### src/rtl/viterbi_traceback.sv
// Viterbi traceback: picks the best final state from the last column of
// probabilities, then walks backpointers from word T-1 down to 0 and streams tags.
module viterbi_traceback #(
  parameter int unsigned N_STATES  = 4,
  parameter int unsigned STATE_W   = 2,
  parameter int unsigned MAX_WORDS = 8,
  parameter int unsigned WORD_W    = 3,
  parameter int unsigned PROB_W    = 16,
  parameter int unsigned BP_AW     = 5
) (
  input  logic               clk,
  input  logic               reset_n,
  input  logic               start,
  input  logic [WORD_W:0]    num_words,
  output logic               prob_ren,
  output logic [STATE_W-1:0] prob_raddr,
  input  logic [PROB_W-1:0]  prob_rdata,
  output logic               bp_ren,
  output logic [BP_AW-1:0]   bp_raddr,
  input  logic [STATE_W-1:0] bp_rdata,
  output logic               tag_valid,
  input  logic               tag_ready,
  output logic [STATE_W-1:0] tag,
  output logic [WORD_W-1:0]  tag_word,
  output logic               busy,
  output logic               done
);

  typedef enum logic [2:0] {
    S_IDLE, S_SCAN, S_SCAN_LAST, S_EMIT, S_LOAD, S_DONE
  } state_t;

  state_t              r_state, w_next;
  logic [STATE_W-1:0]  r_cnt, r_cur, r_best_idx;
  logic [WORD_W-1:0]   r_idx;
  logic [WORD_W:0]     r_t;
  logic [PROB_W-1:0]   r_best;
  logic [WORD_W:0]     w_t;
  logic                w_cnt_last;

  assign w_t        = (num_words > (WORD_W+1)'(MAX_WORDS)) ? (WORD_W+1)'(MAX_WORDS) : num_words;
  assign w_cnt_last = (r_cnt == STATE_W'(N_STATES - 1));

  always_ff @(posedge clk or negedge reset_n) begin
    if (!reset_n) r_state <= S_IDLE;
    else          r_state <= w_next;
  end

  // Next state and outputs; bp_ren is issued on the EMIT handshake cycle itself.
  always_comb begin
    w_next     = r_state;
    prob_ren   = 1'b0;
    prob_raddr = '0;
    bp_ren     = 1'b0;
    bp_raddr   = '0;
    tag_valid  = 1'b0;
    tag        = '0;
    tag_word   = '0;
    busy       = 1'b1;
    done       = 1'b0;
    case (r_state)
      S_IDLE: begin
        busy = 1'b0;
        if (start) w_next = (w_t == '0) ? S_DONE : S_SCAN;
      end
      S_SCAN: begin
        prob_ren   = 1'b1;
        prob_raddr = r_cnt;
        if (w_cnt_last) w_next = S_SCAN_LAST;
      end
      S_SCAN_LAST: w_next = S_EMIT;
      S_EMIT: begin
        tag_valid = 1'b1;
        tag       = r_cur;
        tag_word  = r_idx;
        if (tag_ready) begin
          if (r_idx == '0) begin
            w_next = S_DONE;
          end else begin
            bp_ren   = 1'b1;
            bp_raddr = BP_AW'(r_idx) * BP_AW'(N_STATES) + BP_AW'(r_cur);
            w_next   = S_LOAD;
          end
        end
      end
      S_LOAD: w_next = S_EMIT;
      S_DONE: begin
        done   = 1'b1;
        w_next = S_IDLE;
      end
      default: w_next = S_IDLE;
    endcase
  end

  // Datapath: read data lags the address by one cycle, so SCAN compares entry r_cnt-1.
  always_ff @(posedge clk or negedge reset_n) begin
    if (!reset_n) begin
      r_cnt      <= '0;
      r_cur      <= '0;
      r_idx      <= '0;
      r_t        <= '0;
      r_best     <= '0;
      r_best_idx <= '0;
    end else begin
      case (r_state)
        S_IDLE: begin
          if (start) begin
            r_t   <= w_t;
            r_cnt <= '0;
          end
        end
        S_SCAN: begin
          r_cnt <= w_cnt_last ? '0 : r_cnt + STATE_W'(1);
          if (r_cnt != '0 && (r_cnt == STATE_W'(1) || prob_rdata > r_best)) begin
            r_best     <= prob_rdata;
            r_best_idx <= r_cnt - STATE_W'(1);
          end
        end
        S_SCAN_LAST: begin
          r_cur <= (prob_rdata > r_best) ? STATE_W'(N_STATES - 1) : r_best_idx;
          r_idx <= WORD_W'(r_t - (WORD_W+1)'(1));
        end
        S_LOAD: begin
          r_cur <= bp_rdata;
          r_idx <= r_idx - WORD_W'(1);
        end
        default: ;
      endcase
    end
  end

endmodule

### config.mk
export PLATFORM = ihp-sg13g2
export DESIGN_NAME = viterbi_traceback
export DESIGN_NICKNAME = d
export VERILOG_FILES = /design/src/rtl/viterbi_traceback.sv
export SDC_FILE = /design/constraint.sdc
export NUM_CORES = 1
export LEC_CHECK = 0
export BUFFER_PORTS_ARGS = -buffer_cell sg13g2_buf_4
export CORE_MARGIN = 24
export CORE_UTILIZATION = 50
export CTS_CLUSTER_DIAMETER = 30
export DETAILED_ROUTE_END_ITERATION = 6
export GPL_TIMING_DRIVEN = 0
export PLACE_DENSITY = 0.74
export RECOVER_POWER = 50
export SYNTH_ARGS = -nofsm -noshare
export SYNTH_HDL_FRONTEND = slang
export SYNTH_SLANG_ARGS = --single-unit
### constraint.sdc
create_clock -name clk -period 3.75 [get_ports clk]
set_input_delay 0.1875 -clock clk [delete_from_list [all_inputs] [get_ports clk]]
set_output_delay 0.1875 -clock clk [all_outputs]
set_load 0.02 [all_outputs]
==> impl_metrics.xml, run 1 <==
<?xml version="1.0" encoding="UTF-8"?>
<metrics>
  <group name="final_layout">
    <metric name="post-route-cell-area" unit="um2">4273</metric>
    <metric name="sequential_cell_area" unit="um2">1519</metric>
    <metric name="layout.filler_cells" unit="">358</metric>
    <metric name="final_common_cell" unit="">sg13g2_buf_4</metric>
    <metric name="final_layout_size_suffix_gt1_share" unit="%">22.83</metric>
    <metric name="num-nets-final" unit="">303</metric>
    <metric name="final_util" unit="%">64.82</metric>
    <metric name="post_layout_instance_count_excluding_filler_cells" unit="">276</metric>
    <metric name="areaGrowthSynthToFinish" unit="%">22.78</metric>
    <metric name="antennaDiodeCount" unit="">0</metric>
    <metric name="multiInputGateArea" unit="um2">1816</metric>
    <metric name="final_cell_mix" unit="">51 x sg13g2_buf_4, 31 x sg13g2_dfrbpq_1, 21 x sg13g2_o21ai_1, 18 x sg13g2_nand2b_1</metric>
  </group>
  <group name="yosys">
    <metric name="synth.distinct_cells" unit="">31</metric>
    <metric name="synthesis.instances" unit="">217</metric>
    <metric name="syn-cell-area" unit="um2">3480</metric>
    <metric name="syn-num-nets" unit="">243</metric>
    <metric name="ys_ff_latch" unit="">31</metric>
    <metric name="postSynthAreaPerCell" unit="um2">16.04</metric>
    <metric name="ys.warnings.count" unit="">1</metric>
    <metric name="synth_ff_type" unit="">sg13g2_dfrbpq_1</metric>
    <metric name="synth.yosys.seq_area_share" unit="%">43.64</metric>
  </group>
  <group name="power">
    <metric name="leakage_power_of_the_design" unit="nW">169.7</metric>
    <metric name="finalPower" unit="mW">1.599</metric>
    <metric name="worst_ir_drop_vdd" unit="mV">2.693</metric>
    <metric name="seq_power_share" unit="%">48.0</metric>
    <metric name="power_switching_share" unit="%">29.29</metric>
    <metric name="power.density" unit="nW/um2">374.1</metric>
    <metric name="power_report.internal_total" unit="mW">1.130</metric>
    <metric name="share_comb_of_total_power" unit="%">41.7</metric>
    <metric name="p_sw" unit="uW">468.3</metric>
    <metric name="clkPwrFrac" unit="%">10.3</metric>
  </group>
  <group name="global_route">
    <metric name="number_of_global_route_vias_before_repair" unit="">1735</metric>
    <metric name="grt_overflow" unit="">0</metric>
    <metric name="grt_start_max_net_pins" unit="">9</metric>
    <metric name="antenna_found_initial" unit="">0</metric>
    <metric name="track_usage" unit="%">5.424</metric>
    <metric name="grt_first_pass_wirelength" unit="mm">10.53</metric>
  </group>
  <group name="sta">
    <metric name="fin_worst_skew" unit="ps">3.656</metric>
    <metric name="max_slew.worst_pin.slew" unit="ps">250.7</metric>
    <metric name="fin_crit_sh" unit="%">45.55</metric>
    <metric name="report.final.setup_viol" unit="">0</metric>
    <metric name="finalHoldWorstSlack" unit="ps">151.4</metric>
    <metric name="worst_case_headroom_to_the_max_slew_limit" unit="%">90.00</metric>
    <metric name="finalHoldViolCount" unit="">0</metric>
    <metric name="max_freq" unit="MHz">585.5</metric>
    <metric name="unrepaired_setup_endpoints_after_global_routing" unit="">no</metric>
    <metric name="period_needed" unit="ps">1708</metric>
    <metric name="timing_max_transition_violations_final" unit="">0</metric>
    <metric name="timing.setup.tns" unit="ps">0</metric>
    <metric name="fanout_violations" unit="">0</metric>
    <metric name="post-route-worst-setup-slack" unit="ps">2042</metric>
  </group>
  <group name="detailed_routing">
    <metric name="dr_wl_metal3" unit="mm">2.913</metric>
    <metric name="num_vias" unit="">1629</metric>
    <metric name="final_antenna_net_count" unit="">0</metric>
    <metric name="route.metal4.wl" unit="um">146</metric>
    <metric name="routedLengthmetal2" unit="mm">3.355</metric>
    <metric name="routed_via_density" unit="">5.902</metric>
    <metric name="detailedRoute.firstPassIterationCount" unit="">4</metric>
    <metric name="dr.max_layer_used" unit="">Metal5</metric>
    <metric name="final_routed_wirelength_across_all_metal_layers" unit="mm">6.432</metric>
    <metric name="number_of_design_rule_violations_left_by_the_first_detailed_router_iteration" unit="">107</metric>
    <metric name="routed_wire_length_per_instance" unit="um">23.30</metric>
    <metric name="drc" unit="">0</metric>
  </group>
  <group name="die">
    <metric name="initial_utilization" unit="%">52.79</metric>
    <metric name="die_area" unit="um2">17270</metric>
    <metric name="design.portCount" unit="">43</metric>
    <metric name="die_y_extent" unit="um">131.4</metric>
    <metric name="std_cell_rows" unit="">21</metric>
    <metric name="well_tap_count" unit="">0</metric>
    <metric name="die_w" unit="um">131.4</metric>
    <metric name="core-area" unit="um2">6592</metric>
  </group>
  <group name="critical_path">
    <metric name="cell_family_contributing_the_most_delay_on_the_critical_path" unit="">buffers and inverters</metric>
    <metric name="worstPathRequired" unit="ps">3850</metric>
    <metric name="crit_buf_inv" unit="">3</metric>
    <metric name="cp-end-kind" unit="">flip-flop</metric>
    <metric name="crit_type" unit="">reg2reg</metric>
    <metric name="cpMaxStageDelayCell" unit="">sg13g2_dfrbpq_1</metric>
    <metric name="worst_path_cell_chain" unit="">xnor2_1, and3_1, nand3_1, a21oi_1, or3_1, a221oi_1, buf_4, buf_16, buf_1, mux2_1</metric>
    <metric name="worst-path-max-fanout" unit="">8</metric>
    <metric name="critical_path_arrival" unit="ps">1810</metric>
    <metric name="worstSetupStartpointType" unit="">flip-flop</metric>
    <metric name="critical_path.max_stage_delay" unit="ps">210</metric>
  </group>
  <group name="min_path">
    <metric name="class_of_the_worst_hold_path" unit="">in2reg</metric>
  </group>
  <group name="placement">
    <metric name="dpl-instance-area" unit="um2">4140</metric>
    <metric name="gpl.final_weighted_congestion" unit="">0.5241</metric>
    <metric name="post-dp-hpwl" unit="mm">5.145</metric>
    <metric name="dp_worst_setup_slack" unit="ps">2000</metric>
    <metric name="cell_count_post_placement" unit="">266</metric>
    <metric name="io_buffers" unit="">42</metric>
  </group>
  <group name="outcome">
    <metric name="outcome" unit="">complete, no violations</metric>
  </group>
  <group name="clock_tree">
    <metric name="clk_pin_slew" unit="ps">40</metric>
    <metric name="cts_post_setup_buffers_inserted" unit="">0</metric>
    <metric name="clk_path_buf_depth" unit="">2</metric>
    <metric name="clkSinkCount" unit="">31</metric>
    <metric name="cts-buffers-inserted" unit="">9</metric>
    <metric name="clk_latency" unit="ps">210</metric>
    <metric name="tritoncts" unit="">done</metric>
    <metric name="clock-root-buffer" unit="">sg13g2_buf_4</metric>
    <metric name="postCtsResizedCells" unit="">0</metric>
    <metric name="htreeDepth" unit="">3</metric>
    <metric name="holdBufCountCts" unit="">0</metric>
  </group>
  <group name="flow_run">
    <metric name="maxCapViolCount" unit="">0</metric>
  </group>
</metrics>
[flip-flops by register name, summed over array words and instances, names as in the netlist]
name and count:
r_best 16, r_best_idx 2, r_cnt 2, r_cur 2, r_idx 3, r_state 3
r_t 3
[power by group through the flow]
stage	logic, mW	clock network [mW]	registers [mW]
floorplan	0.499	0	0.747
global placement	0.652	0	0.768
detailed placement	0.668	0	0.774
CTS	0.675	0.171	0.769
global route	0.736	0.182	0.788
finish	0.666	0.164	0.768
[kinds of logic (layout without fill, tap and decap cells)]
group / after synthesis / in the layout / synth area share, %
flops: 31 / 31 / 43.64
compound gates: 40 / 40 / 11.57
mux: 17 / 17 / 9.176
xor+xnor: 14 / 14 / 5.840
buf+inv: 16 / 75 / 4.067
simple gates: 99 / 99 / 25.70
[worst paths after layout]
check                      slack (ps)    endpoint  cells past startpoint    startpoint
max                              2040  r_best[12]                     10    r_best[11]
min                               150      r_t[0]                      3  num_words[0]
max reg2reg                      2040  r_best[12]                     10    r_best[11]
min reg2reg                       300      r_t[2]                      2        r_t[2]
max in group asynchronous        3050   r_best[7]                      3       reset_n
min in group asynchronous         640    r_idx[2]                      3       reset_n
[routing by layer]
metal / vias up / GRT usage, %
Metal1: 893 / -
Metal2: 709 / 13.98
Metal3: 25 / 8.362
Metal4: 2 / 0
Metal5: - / 0
[Yosys cell counts, types with 3 or more instances]
cell type / instances / area share (%)
sg13g2_nor2_1: 15 / 3.1
sg13g2_a221oi_1: 5 / 2.1
sg13g2_nor3_1: 7 / 1.8
sg13g2_inv_1: 11 / 1.7
sg13g2_o21ai_1: 21 / 5.5
sg13g2_mux2_1: 11 / 5.7
sg13g2_mux2_2: 6 / 3.4
sg13g2_nor2b_1: 9 / 2.3
sg13g2_and3_1: 3 / 1.1
sg13g2_nand2_1: 15 / 3.1
sg13g2_nand3_1: 3 / 0.78
sg13g2_a21oi_1: 10 / 2.6
sg13g2_nand2b_2: 3 / 1.3
sg13g2_and2_1: 15 / 3.9
sg13g2_xnor2_1: 11 / 4.6
sg13g2_xor2_1: 3 / 1.3
sg13g2_nand4_1: 3 / 0.94
sg13g2_dfrbpq_1: 31 / 44
sg13g2_nand2b_1: 18 / 4.7
[layout make-up]
class                      instances  share of cell area [%]
clock inverter                     1                  0.1274
clock buffer                       9                   3.057
timing repair buffer              49                   15.46
buffer                             4                   1.741
inverter                          12                   1.571
multi-input combinational        170                   42.51
sequential                        31                   35.54
[worst register-to-register path, stage delays in order, from the launching register on]
cell and delay, ps:
sg13g2_dfrbpq_1 210, sg13g2_xnor2_1 110, sg13g2_and3_1 100, sg13g2_nand3_1 40, sg13g2_a21oi_1 60, sg13g2_or3_1 210
sg13g2_a221oi_1 180, sg13g2_buf_4 170, sg13g2_buf_16 90, sg13g2_buf_1 210, sg13g2_mux2_1 210
(Power assumes the default switching activity.)
==> run 2, diff against run 1 <==
--- a/config.mk
+++ b/config.mk
@@ -11,7 +11,7 @@
 export CTS_CLUSTER_DIAMETER = 30
 export DETAILED_ROUTE_END_ITERATION = 6
 export GPL_TIMING_DRIVEN = 0
-export PLACE_DENSITY = 0.74
+export PLACE_DENSITY = 0.77
 export RECOVER_POWER = 50
 export SYNTH_ARGS = -nofsm -noshare
 export SYNTH_HDL_FRONTEND = slang
==> constraint.sdc (replaced) <==
create_clock -name clk -period 1.5 [get_ports clk]
set_input_delay 0.075 -clock clk [delete_from_list [all_inputs] [get_ports clk]]
set_output_delay 0.075 -clock clk [all_outputs]
set_load 0.02 [all_outputs]
==> run 2 against run 1 <==
  * Non-clock buffer count rose by 11
  * Sequential cell count did not move
  * Hold slack got worse by 120 ps
  * Routed wire length rose by 5.8%
  * Die area did not move
  * Final cell count rose by 4.0%
  * Register-to-register slack got worse by 2000 ps
  * Clock skew rose by 1.6 ps
  * Via count rose by 2.1%
  * Fmax rose by 17%
  * Critical endpoint is now r_best[0]
  * Largest power group unchanged
  * Highest routed layer is now Metal4
==> impl_metrics.xml, run 2 (synthesis gave the netlist of run 1 again) <==
<?xml version="1.0" encoding="UTF-8"?>
<metrics>
  <group name="sta">
    <metric name="unrepaired_setup_endpoints_after_global_routing" unit="">yes</metric>
    <metric name="timing.setup.tns" unit="ps">0</metric>
    <metric name="period_needed" unit="ps">1462</metric>
    <metric name="finalHoldWorstSlack" unit="ps">26.81</metric>
    <metric name="report.final.setup_viol" unit="">0</metric>
    <metric name="fanout_violations" unit="">0</metric>
    <metric name="finalHoldViolCount" unit="">0</metric>
    <metric name="max_slew.worst_pin.slew" unit="ps">303.2</metric>
    <metric name="worst_case_headroom_to_the_max_slew_limit" unit="%">87.91</metric>
    <metric name="timing_max_transition_violations_final" unit="">0</metric>
    <metric name="fin_worst_skew" unit="ps">5.254</metric>
    <metric name="fin_crit_sh" unit="%">97.44</metric>
    <metric name="max_freq" unit="MHz">684.2</metric>
  </group>
  <group name="detailed_routing">
    <metric name="dr.max_layer_used" unit="">Metal4</metric>
    <metric name="routed_wire_length_per_instance" unit="um">23.71</metric>
    <metric name="drc" unit="">0</metric>
    <metric name="number_of_design_rule_violations_left_by_the_first_detailed_router_iteration" unit="">68</metric>
    <metric name="routed_via_density" unit="">5.794</metric>
    <metric name="routedLengthmetal2" unit="mm">3.833</metric>
    <metric name="dr_wl_metal3" unit="mm">2.895</metric>
    <metric name="detailedRoute.firstPassIterationCount" unit="">4</metric>
    <metric name="final_antenna_net_count" unit="">0</metric>
    <metric name="route.metal4.wl" unit="um">75</metric>
    <metric name="num_vias" unit="">1663</metric>
    <metric name="final_routed_wirelength_across_all_metal_layers" unit="mm">6.804</metric>
  </group>
  <group name="min_path">
    <metric name="min_path_cells" unit="">3</metric>
    <metric name="terminating_pin_of_the_worst_hold_path" unit="">r_t[2]</metric>
    <metric name="class_of_the_worst_hold_path" unit="">in2reg</metric>
    <metric name="timing.hold.worst.start" unit="">num_words[2]</metric>
  </group>
  <group name="placement">
    <metric name="cell_count_post_placement" unit="">266</metric>
    <metric name="dpl-instance-area" unit="um2">4140</metric>
    <metric name="post-dp-hpwl" unit="mm">5.155</metric>
    <metric name="gpl.final_weighted_congestion" unit="">0.5193</metric>
    <metric name="io_buffers" unit="">42</metric>
  </group>
  <group name="clock_tree">
    <metric name="holdBufCountCts" unit="">0</metric>
    <metric name="tritoncts" unit="">done</metric>
    <metric name="clk_pin_slew" unit="ps">40</metric>
    <metric name="clkSinkCount" unit="">31</metric>
    <metric name="clk_latency" unit="ps">220</metric>
    <metric name="clock-root-buffer" unit="">sg13g2_buf_4</metric>
    <metric name="cts-buffers-inserted" unit="">9</metric>
    <metric name="clk_path_buf_depth" unit="">2</metric>
    <metric name="htreeDepth" unit="">3</metric>
  </group>
  <group name="critical_path">
    <metric name="critical_path_arrival" unit="ps">1560</metric>
    <metric name="worstPathRequired" unit="ps">1600</metric>
    <metric name="reg2regPathDepth" unit="">9</metric>
    <metric name="regToRegEndpoint" unit="">r_best[0]</metric>
    <metric name="cp-end-kind" unit="">flip-flop</metric>
    <metric name="worst-path-max-fanout" unit="">6</metric>
    <metric name="worstSetupStartpointType" unit="">flip-flop</metric>
    <metric name="reg2reg_slack" unit="ps">40</metric>
    <metric name="crit_type" unit="">reg2reg</metric>
    <metric name="crit-reg2reg-launch" unit="">r_best[10]</metric>
  </group>
  <group name="die">
    <metric name="die_area" unit="um2">17270</metric>
    <metric name="initial_utilization" unit="%">52.79</metric>
    <metric name="std_cell_rows" unit="">21</metric>
    <metric name="core-area" unit="um2">6592</metric>
    <metric name="die_w" unit="um">131.4</metric>
    <metric name="design.portCount" unit="">43</metric>
    <metric name="die_y_extent" unit="um">131.4</metric>
    <metric name="well_tap_count" unit="">0</metric>
  </group>
  <group name="global_route">
    <metric name="track_usage" unit="%">5.718</metric>
    <metric name="grt_start_max_net_pins" unit="">9</metric>
    <metric name="number_of_global_route_vias_before_repair" unit="">1748</metric>
    <metric name="grt_overflow" unit="">0</metric>
    <metric name="grt_first_pass_wirelength" unit="mm">11.02</metric>
    <metric name="antenna_found_initial" unit="">0</metric>
  </group>
  <group name="final_layout">
    <metric name="largest_register" unit="">r_best</metric>
    <metric name="multiInputGateArea" unit="um2">1840</metric>
    <metric name="largest_register_ffs" unit="">16</metric>
    <metric name="post-route-cell-area" unit="um2">4449</metric>
    <metric name="final_layout_size_suffix_gt1_share" unit="%">26.83</metric>
    <metric name="sequential_cell_area" unit="um2">1530</metric>
    <metric name="antennaDiodeCount" unit="">0</metric>
    <metric name="post_layout_instance_count_excluding_filler_cells" unit="">287</metric>
    <metric name="num-nets-final" unit="">314</metric>
    <metric name="final_util" unit="%">67.49</metric>
    <metric name="layout.filler_cells" unit="">343</metric>
    <metric name="final_common_cell" unit="">sg13g2_buf_4</metric>
    <metric name="final_cell_mix" unit="">52 x sg13g2_buf_4, 25 x sg13g2_dfrbpq_1, 21 x sg13g2_o21ai_1, 18 x sg13g2_nand2b_1, 17 x sg13g2_buf_1</metric>
    <metric name="areaGrowthSynthToFinish" unit="%">27.84</metric>
  </group>
  <group name="flow_run">
    <metric name="maxCapViolCount" unit="">0</metric>
  </group>
  <group name="outcome">
    <metric name="outcome" unit="">complete, no violations</metric>
  </group>
  <group name="power">
    <metric name="worst_ir_drop_vdd" unit="mV">5.385</metric>
    <metric name="power.density" unit="nW/um2">946.7</metric>
    <metric name="leakage_power_of_the_design" unit="nW">164.2</metric>
  </group>
</metrics>
[run 2: cell count changes in the layout (fill, tap and decap cells not counted), sizes merged]
cell,before,now
buf,61,72
[run 2: worst max-delay path by stage]
stage	startpoint	to	slack, ps	cells past startpoint
floorplan	r_state[0]	r_best[11]	150	9
global placement	r_best[12]	r_best[12]	60	9
detailed placement	r_best[2]	r_best[14]	-240	9
CTS	r_state[1]	bp_raddr[1]	2	8
global route	r_best[10]	r_best[1]	-40	9
finish	r_best[10]	r_best[0]	40	9
[run 2: final cells by class]
cell class | instances | share of cell area (%)
Clock inverter | 1 | 0.1223
Inverter | 12 | 1.509
Multi-Input combinational cell | 170 | 41.35
Sequential cell | 31 | 34.38
Timing Repair Buffer | 60 | 18.03
Buffer | 4 | 1.672
Clock buffer | 9 | 2.936
[run 2: layer usage]
layer	vias to the layer above	global-route usage (%)
Metal1	909	-
Metal2	742	15.14
Metal3	12	8.505
Metal4	0	0
Metal5	-	0
[run 2: power by group]
part / total, mW / internal (mW) / switching [mW]
registers: 1.93 / 1.70 / 0.238
clock network: 0.417 / 0.221 / 0.197
logic: 1.86 / 1.06 / 0.799
total: 4.21 / 2.98 / 1.23
[run 2: through the flow]
step	total power, mW	worst slack [ps]
2_1_floorplan	3.115	147.8
3_3_place_gp	3.547	62.87
3_5_place_dp	3.605	-235.7
4_1_cts	4.133	2.238
5_1_grt	4.473	-35.50
6_report	4.212	38.39
[run 2: critical path, stage by stage (launching register included)]
cell,delay (ps)
sg13g2_dfrbpq_2,190
sg13g2_nand2b_2,120
sg13g2_and3_1,90
sg13g2_nand3_1,40
sg13g2_a21oi_1,60
sg13g2_or3_1,190
sg13g2_a221oi_1,190
sg13g2_buf_4,160
sg13g2_buf_4,120
sg13g2_mux2_2,180
[run 2: repair_timing]
action / 4_1_cts / 5_1_grt
gates resized for setup: 10 / 9
pin swaps: 6 / 6
endpoints found under the setup margin: 13 / 17
setup buffers: 8 / 3
==> run 3, diff against run 2 <==
--- a/config.mk
+++ b/config.mk
@@ -5,6 +5,7 @@
 export SDC_FILE = /design/constraint.sdc
 export NUM_CORES = 1
 export LEC_CHECK = 0
+export ABC_AREA = 1
 export BUFFER_PORTS_ARGS = -buffer_cell sg13g2_buf_4
 export CORE_MARGIN = 24
 export CORE_UTILIZATION = 50
@@ -13,6 +14,7 @@
 export GPL_TIMING_DRIVEN = 0
 export PLACE_DENSITY = 0.77
 export RECOVER_POWER = 50
+export REMOVE_ABC_BUFFERS = 1
 export SYNTH_ARGS = -nofsm -noshare
 export SYNTH_HDL_FRONTEND = slang
 export SYNTH_SLANG_ARGS = --single-unit
==> run 3 against run 2 <==
  * Routed wire length is 0.44% higher
  * Critical path type unchanged
  * Largest power group unchanged
  * Sequential share of layout area up 0.15 points
  * Fmax rose by 7.1%
  * Cell area decreased by 0.90%
  * Largest cell class unchanged
==> impl_metrics.xml, run 3 <==
<?xml version="1.0" encoding="UTF-8"?>
<metrics>
  <group name="outcome">
    <metric name="outcome" unit="">complete, no violations</metric>
  </group>
  <group name="min_path">
    <metric name="class_of_the_worst_hold_path" unit="">in2reg</metric>
    <metric name="timing.hold.worst.start" unit="">num_words[2]</metric>
    <metric name="min_path_cells" unit="">3</metric>
  </group>
  <group name="final_layout">
    <metric name="final_layout_size_suffix_gt1_share" unit="%">23.91</metric>
    <metric name="largest_register" unit="">r_best</metric>
    <metric name="largest_register_ffs" unit="">16</metric>
    <metric name="num-nets-final" unit="">370</metric>
    <metric name="final_common_cell" unit="">sg13g2_nand2_1</metric>
    <metric name="final_cell_mix" unit="">59 x sg13g2_nand2_1, 47 x sg13g2_buf_4, 39 x sg13g2_inv_1</metric>
    <metric name="areaGrowthSynthToFinish" unit="%">25.45</metric>
    <metric name="antennaDiodeCount" unit="">0</metric>
  </group>
  <group name="detailed_routing">
    <metric name="final_antenna_net_count" unit="">0</metric>
    <metric name="num_vias" unit="">1828</metric>
    <metric name="routed_via_density" unit="">5.329</metric>
    <metric name="final_routed_wirelength_across_all_metal_layers" unit="mm">6.834</metric>
    <metric name="routed_wire_length_per_instance" unit="um">19.92</metric>
    <metric name="detailedRoute.firstPassIterationCount" unit="">4</metric>
    <metric name="number_of_design_rule_violations_left_by_the_first_detailed_router_iteration" unit="">71</metric>
    <metric name="drc" unit="">0</metric>
  </group>
  <group name="critical_path">
    <metric name="crit_type" unit="">reg2reg</metric>
    <metric name="crit_path_frequent_cell" unit="">sg13g2_nand2_2</metric>
    <metric name="cp-end-kind" unit="">flip-flop</metric>
    <metric name="crit-reg2reg-launch" unit="">r_best[14]</metric>
    <metric name="critical_path.max_stage_delay" unit="ps">200</metric>
    <metric name="worstSetupStartpointType" unit="">flip-flop</metric>
    <metric name="cpMaxStageDelayCell" unit="">sg13g2_dfrbpq_2</metric>
    <metric name="critical_path_arrival" unit="ps">1460</metric>
    <metric name="crit_buf_inv" unit="">3</metric>
    <metric name="startpoint" unit="">r_best[14]</metric>
    <metric name="worst-path-max-fanout" unit="">8</metric>
    <metric name="cell_family_contributing_the_most_delay_on_the_critical_path" unit="">simple AND/OR/NAND/NOR gates</metric>
    <metric name="timing.critical_path.depth" unit="">15</metric>
    <metric name="worstPathRequired" unit="ps">1600</metric>
    <metric name="worst_path_cell_chain" unit="">inv_2, nand2_1, o21ai_1, nor3_2, nand2_2, nor2_2, nand2_1, nand2_1, nand2_2, nand2_2, buf_8, nand2_2, buf_8, nand2_2, nand2_1</metric>
    <metric name="reg2reg_slack" unit="ps">140</metric>
    <metric name="reg2regPathDepth" unit="">15</metric>
  </group>
  <group name="clock_tree">
    <metric name="holdBufCountCts" unit="">0</metric>
    <metric name="htreeDepth" unit="">3</metric>
    <metric name="clkSinkCount" unit="">31</metric>
    <metric name="clk_latency" unit="ps">220</metric>
    <metric name="clock-root-buffer" unit="">sg13g2_buf_4</metric>
    <metric name="clk_path_buf_depth" unit="">2</metric>
    <metric name="tritoncts" unit="">done</metric>
    <metric name="clk_pin_slew" unit="ps">40</metric>
    <metric name="cts-buffers-inserted" unit="">9</metric>
  </group>
  <group name="die">
    <metric name="initial_utilization" unit="%">53.01</metric>
    <metric name="well_tap_count" unit="">0</metric>
    <metric name="core-area" unit="um2">6630</metric>
    <metric name="die_w" unit="um">131.8</metric>
    <metric name="die_y_extent" unit="um">131.8</metric>
    <metric name="std_cell_rows" unit="">21</metric>
    <metric name="design.portCount" unit="">43</metric>
    <metric name="die_area" unit="um2">17380</metric>
  </group>
  <group name="placement">
    <metric name="post-dp-hpwl" unit="mm">5.453</metric>
    <metric name="io_buffers" unit="">42</metric>
    <metric name="dp_worst_setup_slack" unit="ps">-190.8</metric>
    <metric name="gpl.final_weighted_congestion" unit="">0.4865</metric>
  </group>
  <group name="power">
    <metric name="leakage_power_of_the_design" unit="nW">161.0</metric>
    <metric name="power.density" unit="nW/um2">929.7</metric>
    <metric name="worst_ir_drop_vdd" unit="mV">14.45</metric>
  </group>
  <group name="flow_run">
    <metric name="maxCapViolCount" unit="">0</metric>
  </group>
  <group name="yosys">
    <metric name="post_synth_xor_area_fraction" unit="%">1.239</metric>
    <metric name="netlist.area_leader.share" unit="%">43.21</metric>
    <metric name="synth_simple_gate_area_share" unit="%">39.03</metric>
    <metric name="synthesis.instances" unit="">273</metric>
    <metric name="postSynthAreaPerCell" unit="um2">12.87</metric>
    <metric name="synth.yosys.seq_area_share" unit="%">43.21</metric>
    <metric name="syn-cell-area" unit="um2">3514</metric>
    <metric name="synth_largest_area_cell" unit="">sg13g2_dfrbpq_1</metric>
    <metric name="post_synth_main_area_contributors" unit="">sg13g2_dfrbpq_1 43%, sg13g2_nand2_1 12%, sg13g2_nand3_1 7.5%</metric>
    <metric name="synth_ff_type" unit="">sg13g2_dfrbpq_1</metric>
    <metric name="ys_ff_latch" unit="">31</metric>
    <metric name="synth.distinct_cells" unit="">22</metric>
    <metric name="fraction_of_synthesized_area_in_multiplexers" unit="%">0</metric>
    <metric name="yosys.cell_count.top_type" unit="">sg13g2_nand2_1</metric>
    <metric name="synth_compound_gate_area_share" unit="%">8.722</metric>
    <metric name="ys.warnings.count" unit="">1</metric>
    <metric name="synth_common_cells" unit="">59 x sg13g2_nand2_1, 38 x sg13g2_inv_1, 31 x sg13g2_dfrbpq_1</metric>
    <metric name="synth_comb_area_leader" unit="">simple AND/OR/NAND/NOR gates</metric>
  </group>
  <group name="global_route">
    <metric name="number_of_global_route_vias_before_repair" unit="">1840</metric>
    <metric name="antenna_found_initial" unit="">0</metric>
    <metric name="track_usage" unit="%">5.443</metric>
    <metric name="grt_overflow" unit="">0</metric>
    <metric name="grt_start_max_net_pins" unit="">9</metric>
    <metric name="grt_first_pass_wirelength" unit="mm">10.74</metric>
  </group>
  <group name="sta">
    <metric name="fanout_violations" unit="">0</metric>
    <metric name="finalHoldWorstSlack" unit="ps">32.41</metric>
    <metric name="finalHoldViolCount" unit="">0</metric>
    <metric name="timing_max_transition_violations_final" unit="">0</metric>
    <metric name="max_freq" unit="MHz">733.0</metric>
    <metric name="fin_crit_sh" unit="%">90.95</metric>
    <metric name="period_needed" unit="ps">1364</metric>
    <metric name="report.final.setup_viol" unit="">0</metric>
    <metric name="fin_worst_skew" unit="ps">6.732</metric>
    <metric name="post-route-worst-setup-slack" unit="ps">135.7</metric>
    <metric name="worst_case_headroom_to_the_max_slew_limit" unit="%">89.63</metric>
    <metric name="max_slew.worst_pin.slew" unit="ps">260.0</metric>
  </group>
</metrics>
==> run 3: cell count changes after synthesis, moves of 11 or more <==
cell             change
sg13g2_nand2_1      +44
sg13g2_inv_1        +27
sg13g2_nand3_1      +26
sg13g2_nand2_2      +17
sg13g2_and2_1       -14
sg13g2_nor2_1       +14
sg13g2_nand2b_1     -12
sg13g2_mux2_1       -11
sg13g2_xnor2_1      -11
==> run 3: path summary, 6_finish.rpt <==
kind / end
max: r_best[14]
min: r_t[2]
max reg2reg: r_best[14]
min reg2reg: r_best[0]
max in group asynchronous: r_cnt[1]
min in group asynchronous: r_state[1]
==> run 3: through the flow <==
step / cell area (um2) / power [mW] / setup TNS (ps) / utilization, % / cells
CTS: 4340 / 4.050 / 0 / 65.46 / 334
detailed placement: 4180 / 3.585 / -2756 / 63.05 / 325
global placement: 4079 / 3.482 / -1747 / 61.52 / 311
finish: 4409 / 4.099 / 0 / 66.50 / 343
global route: 4409 / 4.398 / -64.84 / 66.50 / 343
floorplan: 3469 / 3.002 / 0 / - / 269
==> run 3: final cells by class <==
cell class | count | area (um2)
fill | 365 | 2221
sequential | 31 | 1522
inverter | 41 | 228.6
multi-input combinational | 197 | 1722
clock inverter | 1 | 5.443
clock buffer | 9 | 130.6
timing repair buffer | 64 | 800.2
==> run 3: routing by layer <==
metal   vias to the layer above  routed length (um)  track usage [%]
Metal2                      776                3952            14.07
Metal5                        -                   0                0
Metal4                        0                  82                0
Metal1                     1026                   -                -
Metal3                       26                2799            8.354
==> run 3: power by group <==
| group | switching [mW] | internal, mW |
|---|---|---|
| registers | 0.176 | 1.71 |
| logic | 1.02 | 0.774 |
| clock network | 0.194 | 0.221 |
==> run 3: worst reg2reg max path: stages, from the launching register on <==
cell and delay [ps]:
sg13g2_dfrbpq_2 200, sg13g2_inv_2 30, sg13g2_nand2_1 30, sg13g2_o21ai_1 70
sg13g2_nor3_2 120, sg13g2_nand2_2 80, sg13g2_nor2_2 80, sg13g2_nand2_1 70
sg13g2_nand2_1 50, sg13g2_nand2_2 70, sg13g2_nand2_2 70, sg13g2_buf_8 90
sg13g2_nand2_2 90, sg13g2_buf_8 120, sg13g2_nand2_2 30, sg13g2_nand2_1 50
==> run 3: cell families (layout without fill, tap and decap cells) <==
group,Yosys count,in the layout
AO/OA/AOI/OAI,32,32
XOR/XNOR,3,3
buffers and inverters,45,115
flip-flops,31,31
AND/OR/NAND/NOR,162,162
==> run 3: timing repair <==
| item | in CTS | in global routing |
|---|---|---|
| setup endpoints to repair | 16 | 22 |
| pin swaps | 0 | 4 |
| resized for setup | 7 | 6 |
| endpoints found under the hold margin | 0 | 0 |
| setup buffers | 0 | 9 |
